===== src/rtl/conversor_binario_bcd_if.sv =====
// Handshake/data bundle between the processor datapath and the
// binary-to-BCD converter.
//   master: drives start/valor/com_sinal, observes the result
//   slave : the converter itself
// Signals:
//   start     request conversion of valor (accepted only while idle)
//   valor     WIDTH-bit binary value
//   com_sinal 1: valor is two's complement, 0: unsigned
//   bcd       DIGITS packed BCD digits, digit 0 in bits [3:0]
//   negativo  last completed result was negative
//   ocupado   conversion in progress
//   pronto    one-cycle pulse, bcd/negativo just updated
interface conversor_binario_bcd_if #(
   parameter int WIDTH  = 16,
   parameter int DIGITS = 5
);
   logic                  start;
   logic [WIDTH-1:0]      valor;
   logic                  com_sinal;
   logic [4*DIGITS-1:0]   bcd;
   logic                  negativo;
   logic                  ocupado;
   logic                  pronto;

   modport master (
      output start, valor, com_sinal,
      input  bcd, negativo, ocupado, pronto
   );

   modport slave (
      input  start, valor, com_sinal,
      output bcd, negativo, ocupado, pronto
   );
endinterface


===== src/rtl/conversor_binario_bcd.sv =====
// Sequential binary-to-BCD converter (shift-add-3) feeding the per-digit
// 7-segment decoders. A value is taken on a start pulse, converted in WIDTH
// shift cycles, and the registered digit bank is only updated when the
// conversion completes, so displays never show intermediate shift states.
// Ports:
//   clock    system clock, rising edge
//   reset_n  asynchronous reset, active low
//   bus      conversor_binario_bcd_if.slave (start/valor/com_sinal in,
//            bcd/negativo/ocupado/pronto out)
//
// state   | meaning
// --------+------------------------------------------------------------
// OCIOSO  | idle, waiting for start; outputs hold last result
// DESLOCA | one add-3/shift step per cycle, WIDTH steps in total
// FIM     | load blanked digits and sign into output regs, pulse pronto
module conversor_binario_bcd #(
   parameter int WIDTH       = 16,
   parameter int DIGITS      = 5,
   parameter bit APAGA_ZEROS = 1'b1
) (
   input logic                   clock,
   input logic                   reset_n,
   conversor_binario_bcd_if.slave bus
);

   localparam int BW    = 4 * DIGITS;
   localparam int CNT_W = $clog2(WIDTH);
   // digit 0 shows "0", all higher digits blank (4'hF) when blanking is on
   localparam logic [BW-1:0] BCD_RST = APAGA_ZEROS ? ({BW{1'b1}} << 4) : '0;

   typedef enum logic [1:0] {
      OCIOSO  = 2'd0,
      DESLOCA = 2'd1,
      FIM     = 2'd2
   } estado_t;

   estado_t          estado;
   logic [CNT_W-1:0] cnt;
   logic [BW-1:0]    scratch;
   logic [WIDTH-1:0] mag;
   logic             sinal;
   logic [BW-1:0]    bcd_q;
   logic             neg_q;
   logic             pronto_q;

   logic [WIDTH-1:0] mag_in;
   logic [BW-1:0]    ajustado;
   logic [BW-1:0]    apagado;
   logic             lider;

   // the most negative two's complement value wraps to 2**(WIDTH-1),
   // which is exactly its magnitude when read as unsigned
   assign mag_in = (bus.com_sinal && bus.valor[WIDTH-1]) ? (~bus.valor + WIDTH'(1)) : bus.valor;

   always_comb begin
      ajustado = scratch;
      for (int i = 0; i < DIGITS; i++) begin
         if (scratch[4*i +: 4] >= 4'd5)
            ajustado[4*i +: 4] = scratch[4*i +: 4] + 4'd3;
      end
   end

   // leading-zero blanking: walk down from the top digit until the first
   // non-zero one; digit 0 is never blanked
   always_comb begin
      apagado = scratch;
      lider   = 1'b1;
      if (APAGA_ZEROS) begin
         for (int i = DIGITS - 1; i > 0; i--) begin
            if (lider && (scratch[4*i +: 4] == 4'd0))
               apagado[4*i +: 4] = 4'hF;
            else
               lider = 1'b0;
         end
      end
   end

   always_ff @(posedge clock or negedge reset_n) begin
      if (!reset_n) begin
         estado   <= OCIOSO;
         cnt      <= '0;
         scratch  <= '0;
         mag      <= '0;
         sinal    <= 1'b0;
         bcd_q    <= BCD_RST;
         neg_q    <= 1'b0;
         pronto_q <= 1'b0;
      end else begin
         pronto_q <= 1'b0;
         case (estado)
            OCIOSO: begin
               if (bus.start) begin
                  mag     <= mag_in;
                  sinal   <= bus.com_sinal & bus.valor[WIDTH-1];
                  scratch <= '0;
                  cnt     <= CNT_W'(WIDTH - 1);
                  estado  <= DESLOCA;
               end
            end
            DESLOCA: begin
               {scratch, mag} <= {ajustado, mag} << 1;
               if (cnt == '0)
                  estado <= FIM;
               else
                  cnt <= cnt - CNT_W'(1);
            end
            FIM: begin
               bcd_q    <= apagado;
               // a zero result is never flagged negative
               neg_q    <= sinal && (scratch != '0);
               pronto_q <= 1'b1;
               estado   <= OCIOSO;
            end
            default: estado <= OCIOSO;
         endcase
      end
   end

   assign bus.bcd      = bcd_q;
   assign bus.negativo = neg_q;
   assign bus.pronto   = pronto_q;
   assign bus.ocupado  = (estado != OCIOSO);

endmodule


===== src/flat_wrapper.sv =====
// flat-port wrapper written by rule: the top's interface ports become plain ports
module conversor_binario_bcd_flat 
#(
   parameter int WIDTH       = 16,
   parameter int DIGITS      = 5,
   parameter bit APAGA_ZEROS = 1'b1
)
  (clock, reset_n, bus_start, bus_valor, bus_com_sinal, bus_bcd, bus_negativo, bus_ocupado, bus_pronto);
  conversor_binario_bcd_if #(.WIDTH(WIDTH), .DIGITS(DIGITS)) bus_i ();
  input logic clock;
  input logic reset_n;
  input wire logic [$bits(bus_i.start)-1:0] bus_start;
  input wire logic [$bits(bus_i.valor)-1:0] bus_valor;
  input wire logic [$bits(bus_i.com_sinal)-1:0] bus_com_sinal;
  output wire logic [$bits(bus_i.bcd)-1:0] bus_bcd;
  output wire logic [$bits(bus_i.negativo)-1:0] bus_negativo;
  output wire logic [$bits(bus_i.ocupado)-1:0] bus_ocupado;
  output wire logic [$bits(bus_i.pronto)-1:0] bus_pronto;
  assign bus_i.start = bus_start;
  assign bus_i.valor = bus_valor;
  assign bus_i.com_sinal = bus_com_sinal;
  assign bus_bcd = bus_i.bcd;
  assign bus_negativo = bus_i.negativo;
  assign bus_ocupado = bus_i.ocupado;
  assign bus_pronto = bus_i.pronto;
  conversor_binario_bcd #(.WIDTH(WIDTH), .DIGITS(DIGITS), .APAGA_ZEROS(APAGA_ZEROS)) u_core (.clock(clock), .reset_n(reset_n), .bus(bus_i));
endmodule

===== config.mk =====
export PLATFORM = ihp-sg13g2
export DESIGN_NAME = conversor_binario_bcd_flat
export DESIGN_NICKNAME = d
export VERILOG_FILES = /design/src/rtl/conversor_binario_bcd_if.sv /design/src/rtl/conversor_binario_bcd.sv /design/src/flat_wrapper.sv
export SDC_FILE = /design/constraint.sdc
export NUM_CORES = 1
export LEC_CHECK = 0
export BUFFER_PORTS_ARGS = -buffer_cell sg13g2_buf_2
export CAP_MARGIN = 15
export CORE_MARGIN = 20
export CORE_UTILIZATION = 45
export CTS_BUF_LIST = sg13g2_buf_2
export DETAILED_ROUTE_END_ITERATION = 8
export PLACE_DENSITY = 0.72
export SLEW_MARGIN = 20
export SYNTH_ARGS = -nofsm -noshare
export SYNTH_HDL_FRONTEND = slang
export SYNTH_SLANG_ARGS = --single-unit

===== constraint.sdc =====
create_clock -name clock -period 1 [get_ports clock]
set_clock_uncertainty 0.1 [all_clocks]
set_input_delay 0.1 -clock clock [delete_from_list [all_inputs] [get_ports clock]]
set_output_delay 0.1 -clock clock [all_outputs]
set_load 0.05 [all_outputs]

==> results.py, run 1 <==
metrics = {
    "outcome": {
        "status": "finished with violations",
        "failed_checks": "max-fanout violations, negative setup slack",
    },
    "drt": {
        "dr_wl_metal3_mm": 5.194,
        "dr.pass1.iters": 4,
        "vias": 3352,
        "drt-initial-drc-count": 228,
        "drt-total-wl_mm": 12.86,
        "antenna_left": 0,
        "wl_per_cell_um": 22.96,
        "viasPerCell": 5.986,
        "wl_metal4_um": 512,
        "drc": 0,
        "wl_metal2_mm": 7.148,
    },
    "min_path": {
        "hold_class": "in2reg",
    },
    "layout": {
        "n_antenna_cell": 0,
        "fin_nets": 567,
        "fillers": 673,
        "areaGrowthSynthToFinish_pct": 33.45,
        "final_cell_count_no_fill": 560,
        "layout-drive-gt1-share_pct": 25.89,
    },
    "global_route": {
        "grt_overflow": 0,
        "grt_pass1_vias": 3312,
        "grt_pass1_wl_mm": 20.26,
        "grt_usage_pct": 7.202,
        "grt_max_degree": 17,
        "antenna_found_initial": 0,
    },
    "pwr": {
        "finalPower_mw": 10.67,
        "powerDensity_nw_per_um2": 1293,
        "peakVddDrop_v": 0.01082,
        "leakage_nw": 370.1,
    },
    "floorplan": {
        "die-area_sq_um": 24720,
        "initial_core_util_pct": 46.75,
        "rows": 30,
        "ioPinCount": 43,
        "tapCellCount": 0,
        "die_w_um": 157.2,
        "die_h_um": 157.2,
        "core-area_sq_um": 13230,
    },
    "synthesis": {
        "synth_top_area_cell": "dfrbpq_1",
        "ys_top_cells_by_area": "dfrbpq_1 (52%), o21ai_1 (8.5%), a22oi_1 (3.9%)",
        "synth.most_common_cell": "dfrbpq_1",
        "syn_nets": 400,
        "synth_seq_cells": 65,
        "syn-instance-count": 380,
        "synthFlopType": "dfrbpq_1",
        "yosysSeqAreaShare_pct": 51.50,
        "avgSynthCellArea_sq_um": 16.27,
        "yosysWarningCount": 1,
        "synth.top_cell.area_share_pct": 51.50,
        "ys_top_cells_by_count": "dfrbpq_1 (65), o21ai_1 (58), inv_1 (36)",
        "yosysUniqueCellTypes": 34,
        "syn_area_sq_um": 6183,
    },
    "sta": {
        "slew_headroom_pct": 89.58,
        "hold_viol_final": 0,
        "max_clock_freq_mhz": 913.7,
        "period_minus_slack_ns": 1.094,
        "fin_crit_sh_pct": 109.4,
        "drv_fanout": 1,
        "worst_slew_pin_slew_ns": 0.2614,
        "final_max_slew_viol_count": 0,
        "hold_slack_ns": 0.02608,
        "rsz0062_at_grt": "yes",
        "finalSetupViolCount": 35,
        "setup_slack_ns": -0.09448,
    },
    "placement": {
        "gp_congestion": 0.5153,
        "place.detailed.hpwl_mm": 9.050,
        "dp_cells": 502,
        "io_buffers": 42,
    },
    "flow_run": {
        "maxCapViolations": 0,
    },
    "worst_setup_path": {
        "path_class": "reg2out",
        "crit_required_ns": 0.80,
        "cp.arrival_ns": 0.89,
        "critical_path_peak_fanout": 3,
        "critPathLaunchType": "flop",
        "endpoint_kind": "output port",
    },
    "clock_tree": {
        "cts_htree_levels": 4,
        "root_buffer": "buf_2",
        "clk_latency_ns": 0.33,
        "cts_tree": "built",
        "cts_buffers": 17,
        "clkTransAtPathRegs_ns": 0.06,
        "clockBufferDepth": 2,
        "clkSinkCount": 65,
    },
}
## cells by family after synthesis
group                     Yosys count  share of synthesized area (%)
AOI/OAI and AO/OA                  98                          15.63
xor gates and xnor gates           12                          2.817
buffers and inverters              55                          6.163
DFF                                65                          51.50
muxes                               4                          1.174
and+or+nand+nor                   146                          22.71
## what timing repair did
item                                    4_1_cts  5_1_grt
pin swaps                                    24       21
hold endpoints to repair                      7        8
hold buffers                                  8        4
setup buffers                                 7        9
endpoints found under the setup margin       45       63
gates resized for setup                      45       27
## flip-flops by register name, indices dropped and copies added (netlist names)
| signal | cells |
|---|---|
| u_core.bus.pronto | 1 |
| u_core.cnt | 4 |
| u_core.bus.bcd | 20 |
| u_core.scratch | 20 |
| u_core.estado | 2 |
| u_core.bus.negativo | 1 |
| u_core.sinal | 1 |
| u_core.mag | 16 |
## report_power, final
group          internal, mW  switching (mW)
clock                 0.375           0.639
combinational          1.84            2.42
sequential             5.00           0.399
total                  7.21            3.45
## through the flow
step / TNS [ns] / setup WS, ns / instance area, sq um / utilization (%)
detailed placement: -2.034 / -0.1458 / 7292 / 55.13
finish: -1.379 / -0.09448 / 8252 / 62.39
global route: -4.069 / -0.1910 / 8252 / 62.39
floorplan: 0 / 0.0006261 / 6222 / -
CTS: -1.661 / -0.1155 / 7983 / 60.36
global placement: -1.462 / -0.1038 / 7292 / 55.13
## worst max-delay path, stage by stage, from the launching register on
cell and delay [ns]:
dfrbpq_2 0.21, nor2_2 0.09, buf_8 0.10, inv_8 0.02, buf_8 0.07, buf_16 0.07
## placed cells by master (no fill, tap or decap), types with 3 or more instances in the layout
| master | instances |
|---|---|
| nor2b_1 | 4 |
| nand4_1 | 10 |
| a22oi_1 | 22 |
| or4_1 | 3 |
| nand2_1 | 20 |
| nor3_2 | 3 |
| dfrbpq_2 | 5 |
| buf_4 | 7 |
| buf_2 | 79 |
| buf_16 | 3 |
| and2_1 | 5 |
| buf_8 | 16 |
| xnor2_1 | 7 |
| a21oi_1 | 10 |
| a221oi_1 | 5 |
| or3_1 | 10 |
| nor2_2 | 3 |
| nand3_1 | 15 |
| dfrbpq_1 | 60 |
| buf_1 | 66 |
| o21ai_1 | 58 |
| nor2_1 | 22 |
| dlygate4sd3_1 | 12 |
| or2_1 | 5 |
| nand2_2 | 11 |
| mux2_1 | 4 |
| nor4_2 | 9 |
| nand2b_1 | 4 |
| inv_1 | 50 |
| and3_1 | 3 |
| xor2_1 | 5 |
| nor3_1 | 9 |
## layout make-up
type / instances / area, sq um / area share, %
Multi-Input combinational cell: 260 / 2754 / 33.38
Sequential cell: 65 / 3193 / 38.70
Clock buffer: 17 / 154.2 / 1.869
Timing Repair Buffer: 166 / 1853 / 22.45
Clock inverter: 15 / 81.65 / 0.9894
Inverter: 37 / 215.9 / 2.617
## metal layers
layer	vias to the layer above	GRT usage, %	share of wire [%]
Metal5	-	0	0
Metal4	0	0	4.0
Metal3	109	10.61	40
Metal2	1506	19.23	56
Metal1	1737	-	-
## worst paths after layout
check / start / to / slack [ns] / cells after the start
min: bus_valor[11] / u_core.mag[15] / 0.03 / 5
min reg2reg: u_core.bus.bcd[10] / u_core.bus.bcd[10] / 0.19 / 2
max: u_core.estado[1] / bus_ocupado / -0.09 / 5
min in group asynchronous: reset_n / u_core.scratch[1] / 0.37 / 3
max in group asynchronous: reset_n / u_core.scratch[5] / 0.15 / 4
max reg2reg: u_core.estado[1] / u_core.mag[11] / -0.08 / 8
Power figures use the tool's default switching activity.
==> inputs of run 2 (changes only) <==
--- a/config.mk
+++ b/config.mk
@@ -11,7 +11,8 @@
 export CORE_UTILIZATION = 45
 export CTS_BUF_LIST = sg13g2_buf_2
 export DETAILED_ROUTE_END_ITERATION = 8
-export PLACE_DENSITY = 0.72
+export GPL_ROUTABILITY_DRIVEN = 0
+export PLACE_DENSITY = 0.7
 export SLEW_MARGIN = 20
 export SYNTH_ARGS = -nofsm -noshare
 export SYNTH_HDL_FRONTEND = slang
==> constraint.sdc (replaced) <==
create_clock -name clock -period 1.1 [get_ports clock]
set_clock_uncertainty 0.1 [all_clocks]
set_input_delay 0.11 -clock clock [delete_from_list [all_inputs] [get_ports clock]]
set_output_delay 0.11 -clock clock [all_outputs]
set_load 0.05 [all_outputs]
==> results.py, run 2 (synthesized netlist as in run 1, its figures left out) <==
metrics = {
    "outcome": {
        "status": "finished with violations",
        "failed_checks": "max-fanout violations",
    },
    "clock_tree": {
        "cts_htree_levels": 4,
        "root_buffer": "buf_2",
        "clkSinkCount": 65,
        "clk_latency_ns": 0.33,
        "clkTransAtPathRegs_ns": 0.06,
        "cts_buffers": 17,
        "cts_tree": "built",
        "clockBufferDepth": 2,
    },
    "pwr": {
        "powerDensity_nw_per_um2": 1204,
        "finalPower_mw": 9.114,
        "peakVddDrop_v": 0.01276,
        "leakage_nw": 392.4,
    },
    "global_route": {
        "grt.busiest_layer": "Metal2",
        "grt_pass1_vias": 3191,
        "grt_max_degree": 17,
        "metal4_usage_pct": 0.03759,
        "use_metal3_pct": 10.41,
        "grt_overflow": 0,
        "grt_usage_pct": 6.973,
        "grt_pass1_wl_mm": 19.53,
        "antenna_found_initial": 0,
        "gr-usage-metal2_pct": 18.40,
    },
    "flow_run": {
        "maxCapViolations": 0,
    },
    "floorplan": {
        "initial_core_util_pct": 46.75,
        "die_h_um": 157.2,
        "die_w_um": 157.2,
        "tapCellCount": 0,
        "core-area_sq_um": 13230,
        "rows": 30,
        "ioPinCount": 43,
        "die-area_sq_um": 24720,
    },
    "drt": {
        "wl_per_cell_um": 23.61,
        "drc": 0,
        "drt-total-wl_mm": 12.40,
        "antenna_left": 0,
        "drt-initial-drc-count": 267,
        "vias": 3236,
        "dr.pass1.iters": 4,
        "viasPerCell": 6.164,
    },
    "sta": {
        "hold_slack_ns": 0.03278,
        "rsz0062_at_grt": "yes",
        "drv_fanout": 1,
        "period_minus_slack_ns": 1.087,
        "max_clock_freq_mhz": 919.6,
        "final_max_slew_viol_count": 0,
        "slew_headroom_pct": 88.69,
        "hold_viol_final": 0,
        "worst_slew_pin_slew_ns": 0.2836,
        "fin_crit_sh_pct": 98.86,
        "finalSetupViolCount": 0,
    },
    "layout": {
        "final_cell_mix": "buf_2 (76), dfrbpq_1 (63), o21ai_1 (58)",
        "n_antenna_cell": 0,
        "fin_nets": 532,
        "multiInputGateArea_sq_um": 2642,
        "fillers": 737,
        "layout-drive-gt1-share_pct": 19.43,
        "stdcell_area_sq_um": 7568,
        "seq_area_sq_um": 3188,
        "layout_commonest_cell": "buf_2",
        "areaGrowthSynthToFinish_pct": 22.39,
    },
    "worst_setup_path": {
        "path_class": "in2reg",
        "worst-r2r-setup-slack_ns": 0.03,
        "crit_required_ns": 1.22,
        "critical_path_peak_fanout": 5,
        "cpLargestDelayFamily": "simple AND/OR/NAND/NOR gates",
        "rr_endpoint": "u_core.bus.bcd[7]",
        "r2r-start": "u_core.estado[0]",
        "critPathBufInv": 2,
        "cp.arrival_ns": 1.21,
        "crit_chain": "dlygate4sd3_1 -> buf_2 -> or3_2 -> nor4_2 -> a21o_1 -> and3_1",
        "critPathLaunchType": "primary input",
        "critPathSlowestCell": "dlygate4sd3_1",
        "endpoint_kind": "flop",
        "rr_worst_depth": 5,
        "slowest_delay_ns": 0.37,
    },
    "placement": {
        "io_buffers": 42,
        "placed_area_sq_um": 7056,
        "place.detailed.hpwl_mm": 9.345,
    },
    "min_path": {
        "hold_class": "in2reg",
        "hold_path_end": "u_core.mag[11]",
        "min_from": "bus_valor[8]",
        "hold_depth": 4,
    },
}
run 2: routing by layer:
| metal | wire length (um) | part of all wire (%) |
|---|---|---|
| Metal2 | 6650 | 54 |
| Metal3 | 5245 | 42 |
| Metal4 | 499 | 4.0 |
| Metal5 | 0 | 0 |
run 2: tightest hold or removal path: cells and delay by family:
family	cells	cell delay [ns]
buffers and inverters	1	0.06
AND/OR/NAND/NOR	2	0.15
AO/OA/AOI/OAI	1	0.07
run 2: repair_timing:
action                                  in CTS  in global routing
hold buffers                                12                  1
setup buffers                                2                  0
endpoints found under the setup margin       6                 35
resized for setup                            5                  9
pin swaps                                    1                  1
endpoints found under the hold margin       15                  1
run 2: area by class of cell:
type                            instances  area share (%)
Inverter                               37           2.733
Multi-Input combinational cell        260           34.91
Sequential cell                        65           42.12
Timing Repair Buffer                  131           17.12
Clock inverter                         15           1.079
Clock buffer                           17           2.038
run 2: worst max-delay path by stage:
stage | startpoint | endpoint | depth (start not counted)
floorplan | u_core.scratch[12] | u_core.bus.negativo | 4
global placement | bus_valor[4] | u_core.mag[14] | 6
detailed placement | bus_valor[4] | u_core.mag[14] | 6
CTS | u_core.scratch[13] | u_core.bus.negativo | 5
global route | u_core.estado[1] | u_core.scratch[9] | 5
finish | bus_valor[10] | u_core.mag[13] | 6
run 2: power by group:
group	total, mW	internal, mW	switching, mW
sequential	4.90	4.54	0.365
combinational	3.31	1.27	2.04
clock	0.899	0.341	0.558
run 2: metrics by stage:
stage                     std cells  worst slack, ns    TNS, ns  util [%]
final                           525          0.01257          0     57.22
after global routing            525         -0.03884    -0.3719     57.22
after CTS                       524         0.001950          0     56.83
after detailed placement        478         -0.06748    -0.1663     53.35
after global placement          478        -0.004002  -0.006204     53.35
after floorplan                 380          0.04166          0         -
==> inputs of run 3 (changes only) <==
--- a/config.mk
+++ b/config.mk
@@ -5,6 +5,7 @@
 export SDC_FILE = /design/constraint.sdc
 export NUM_CORES = 1
 export LEC_CHECK = 0
+export ABC_AREA = 1
 export BUFFER_PORTS_ARGS = -buffer_cell sg13g2_buf_2
 export CAP_MARGIN = 15
 export CORE_MARGIN = 20
==> results.py, run 3 <==
metrics = {
    "outcome": {
        "status": "finished with violations",
        "failed_checks": "max-fanout violations, negative setup slack",
    },
    "sta": {
        "final_max_slew_viol_count": 0,
        "drv_fanout": 1,
        "rsz0062_at_grt": "yes",
        "hold_viol_final": 0,
        "max_clock_freq_mhz": 798.9,
        "worst_slew_pin_slew_ns": 0.2097,
        "period_minus_slack_ns": 1.252,
        "finalSetupViolCount": 12,
        "final.setup.tns_ns": -0.8384,
        "fin_crit_sh_pct": 113.8,
        "setup_slack_ns": -0.1518,
        "slew_headroom_pct": 91.64,
        "hold_slack_ns": 0.02874,
    },
    "floorplan": {
        "initial_core_util_pct": 47.10,
        "rows": 29,
        "ioPinCount": 43,
        "die_w_um": 154.5,
        "die_h_um": 154.5,
        "tapCellCount": 0,
        "die-area_sq_um": 23870,
        "core-area_sq_um": 12520,
    },
    "synthesis": {
        "ys_top_cells_by_area": "dfrbpq_1 (54%), o21ai_1 (14%), inv_1 (7.4%)",
        "syn_area_sq_um": 5899,
        "syn_nets": 421,
        "yosysWarningCount": 1,
        "avgSynthCellArea_sq_um": 14.71,
        "synth_seq_cells": 65,
        "synth.top_cell.area_share_pct": 53.99,
        "synth_top_area_cell": "dfrbpq_1",
        "ys_top_cells_by_count": "o21ai_1 (92), inv_1 (80), dfrbpq_1 (65)",
        "yosysUniqueCellTypes": 17,
        "synthFlopType": "dfrbpq_1",
        "synth.most_common_cell": "o21ai_1",
        "yosysSeqAreaShare_pct": 53.99,
        "syn-instance-count": 401,
    },
    "drt": {
        "vias": 3061,
        "dr.pass1.iters": 4,
        "wl_per_cell_um": 19.88,
        "drc": 0,
        "viasPerCell": 5.456,
        "drt-total-wl_mm": 11.15,
        "antenna_left": 0,
        "drt-initial-drc-count": 147,
    },
    "pwr": {
        "finalPower_mw": 9.642,
        "leakage_nw": 357.8,
        "powerDensity_nw_per_um2": 1285,
        "peakVddDrop_v": 0.02836,
    },
    "clock_tree": {
        "clkSinkCount": 65,
        "root_buffer": "buf_2",
        "clk_latency_ns": 0.32,
        "cts_tree": "built",
        "cts_htree_levels": 4,
        "clkTransAtPathRegs_ns": 0.06,
        "cts_buffers": 17,
        "clockBufferDepth": 2,
    },
    "layout": {
        "n_antenna_cell": 0,
        "seq_area_sq_um": 3190,
        "final_cell_mix": "o21ai_1 (92), inv_1 (87), buf_2 (74)",
        "fillers": 670,
        "areaGrowthSynthToFinish_pct": 27.22,
        "fin_nets": 568,
        "layout_commonest_cell": "o21ai_1",
        "fin_util_pct": 59.92,
        "multiInputGateArea_sq_um": 2270,
        "final_cell_count_no_fill": 561,
        "layout-drive-gt1-share_pct": 20.68,
    },
    "placement": {
        "io_buffers": 42,
        "dp_cells": 503,
        "place.detailed.hpwl_mm": 8.222,
    },
    "min_path": {
        "hold_class": "in2reg",
    },
    "worst_setup_path": {
        "worst-r2r-setup-slack_ns": -0.15,
        "cp.arrival_ns": 1.36,
        "endpoint_kind": "flop",
        "crit_required_ns": 1.21,
        "path_class": "reg2reg",
        "critical_path_peak_fanout": 2,
        "critPathLaunchType": "flop",
    },
    "flow_run": {
        "maxCapViolations": 0,
    },
    "global_route": {
        "grt_max_degree": 17,
        "grt_pass1_vias": 3001,
        "grt_pass1_wl_mm": 17.91,
        "grt_usage_pct": 6.490,
        "grt_overflow": 0,
        "antenna_found_initial": 0,
    },
}
## run 3: cell count changes in the layout (fill, tap and decap cells not counted), moves of 10 or more
cell     before  now
a22oi_1      22    6
buf_1        50   64
inv_1        51   87
nand2_1      30   42
nand3_1      15   27
nor3_1       12    1
o21ai_1      58   92
or3_1        10    0
## run 3: cells by family after synthesis
family	count (synthesis)	share of synthesized area [%]
AOI/OAI and AO/OA	115	17.99
and+or+nand+nor	114	15.60
xor gates and xnor gates	14	3.445
DFF	65	53.99
buffers and inverters	93	8.982
## run 3: stage by stage
step                worst slack (ns)  instance area (sq um)
global route                 -0.2411                   7504
CTS                          -0.1394                   7357
global placement             -0.2615                   6868
detailed placement           -0.3184                   6868
finish                       -0.1518                   7504
floorplan                    -0.1938                   5953
## run 3: path summary, 6_finish.rpt
kind / start / cells after the start / to
worst min-delay path: bus_valor[5] / 4 / u_core.mag[5]
worst max-delay path: u_core.scratch[16] / 12 / u_core.bus.negativo
min in group asynchronous: reset_n / 2 / u_core.scratch[4]
max in group asynchronous: reset_n / 4 / u_core.bus.bcd[11]
worst min register to register: u_core.mag[15] / 2 / u_core.scratch[0]
worst max register to register: u_core.scratch[16] / 12 / u_core.bus.negativo
## run 3: metal layers
layer	wire, um	global-route usage [%]
Metal3	4464	9.295
Metal2	6417	17.70
Metal5	4	0
Metal4	266	0
## run 3: repair_timing
| action | 4_1_cts | 5_1_grt |
|---|---|---|
| pin swaps | 2 | 5 |
| gates resized for setup | 1 | 22 |
| setup buffers | 11 | 7 |
| hold buffers | 11 | 0 |
| endpoints found under the setup margin | 10 | 41 |
| hold endpoints to repair | 10 | 0 |
## run 3: area by class of cell
type	instances	area share, %
Sequential cell	65	42.50
Timing Repair Buffer	141	18.11
Clock buffer	17	2.055
Inverter	80	5.996
Multi-Input combinational cell	243	30.25
Clock inverter	15	1.088
## run 3: report_power, final
part / total [mW] / switching, mW / internal (mW)
registers: 4.73 / 0.237 / 4.49
clock network: 0.899 / 0.558 / 0.341
logic: 4.02 / 2.60 / 1.41
## run 3: critical path, stage by stage, from the launching register on
cell	delay (ns)
dfrbpq_2	0.20
nor2_2	0.07
nand2_2	0.06
nor2_2	0.06
inv_2	0.04
nor3_2	0.07
inv_2	0.05
nor4_2	0.11
inv_2	0.06
nor3_2	0.11
nand3_1	0.10
nand3_1	0.07
o21ai_1	0.05
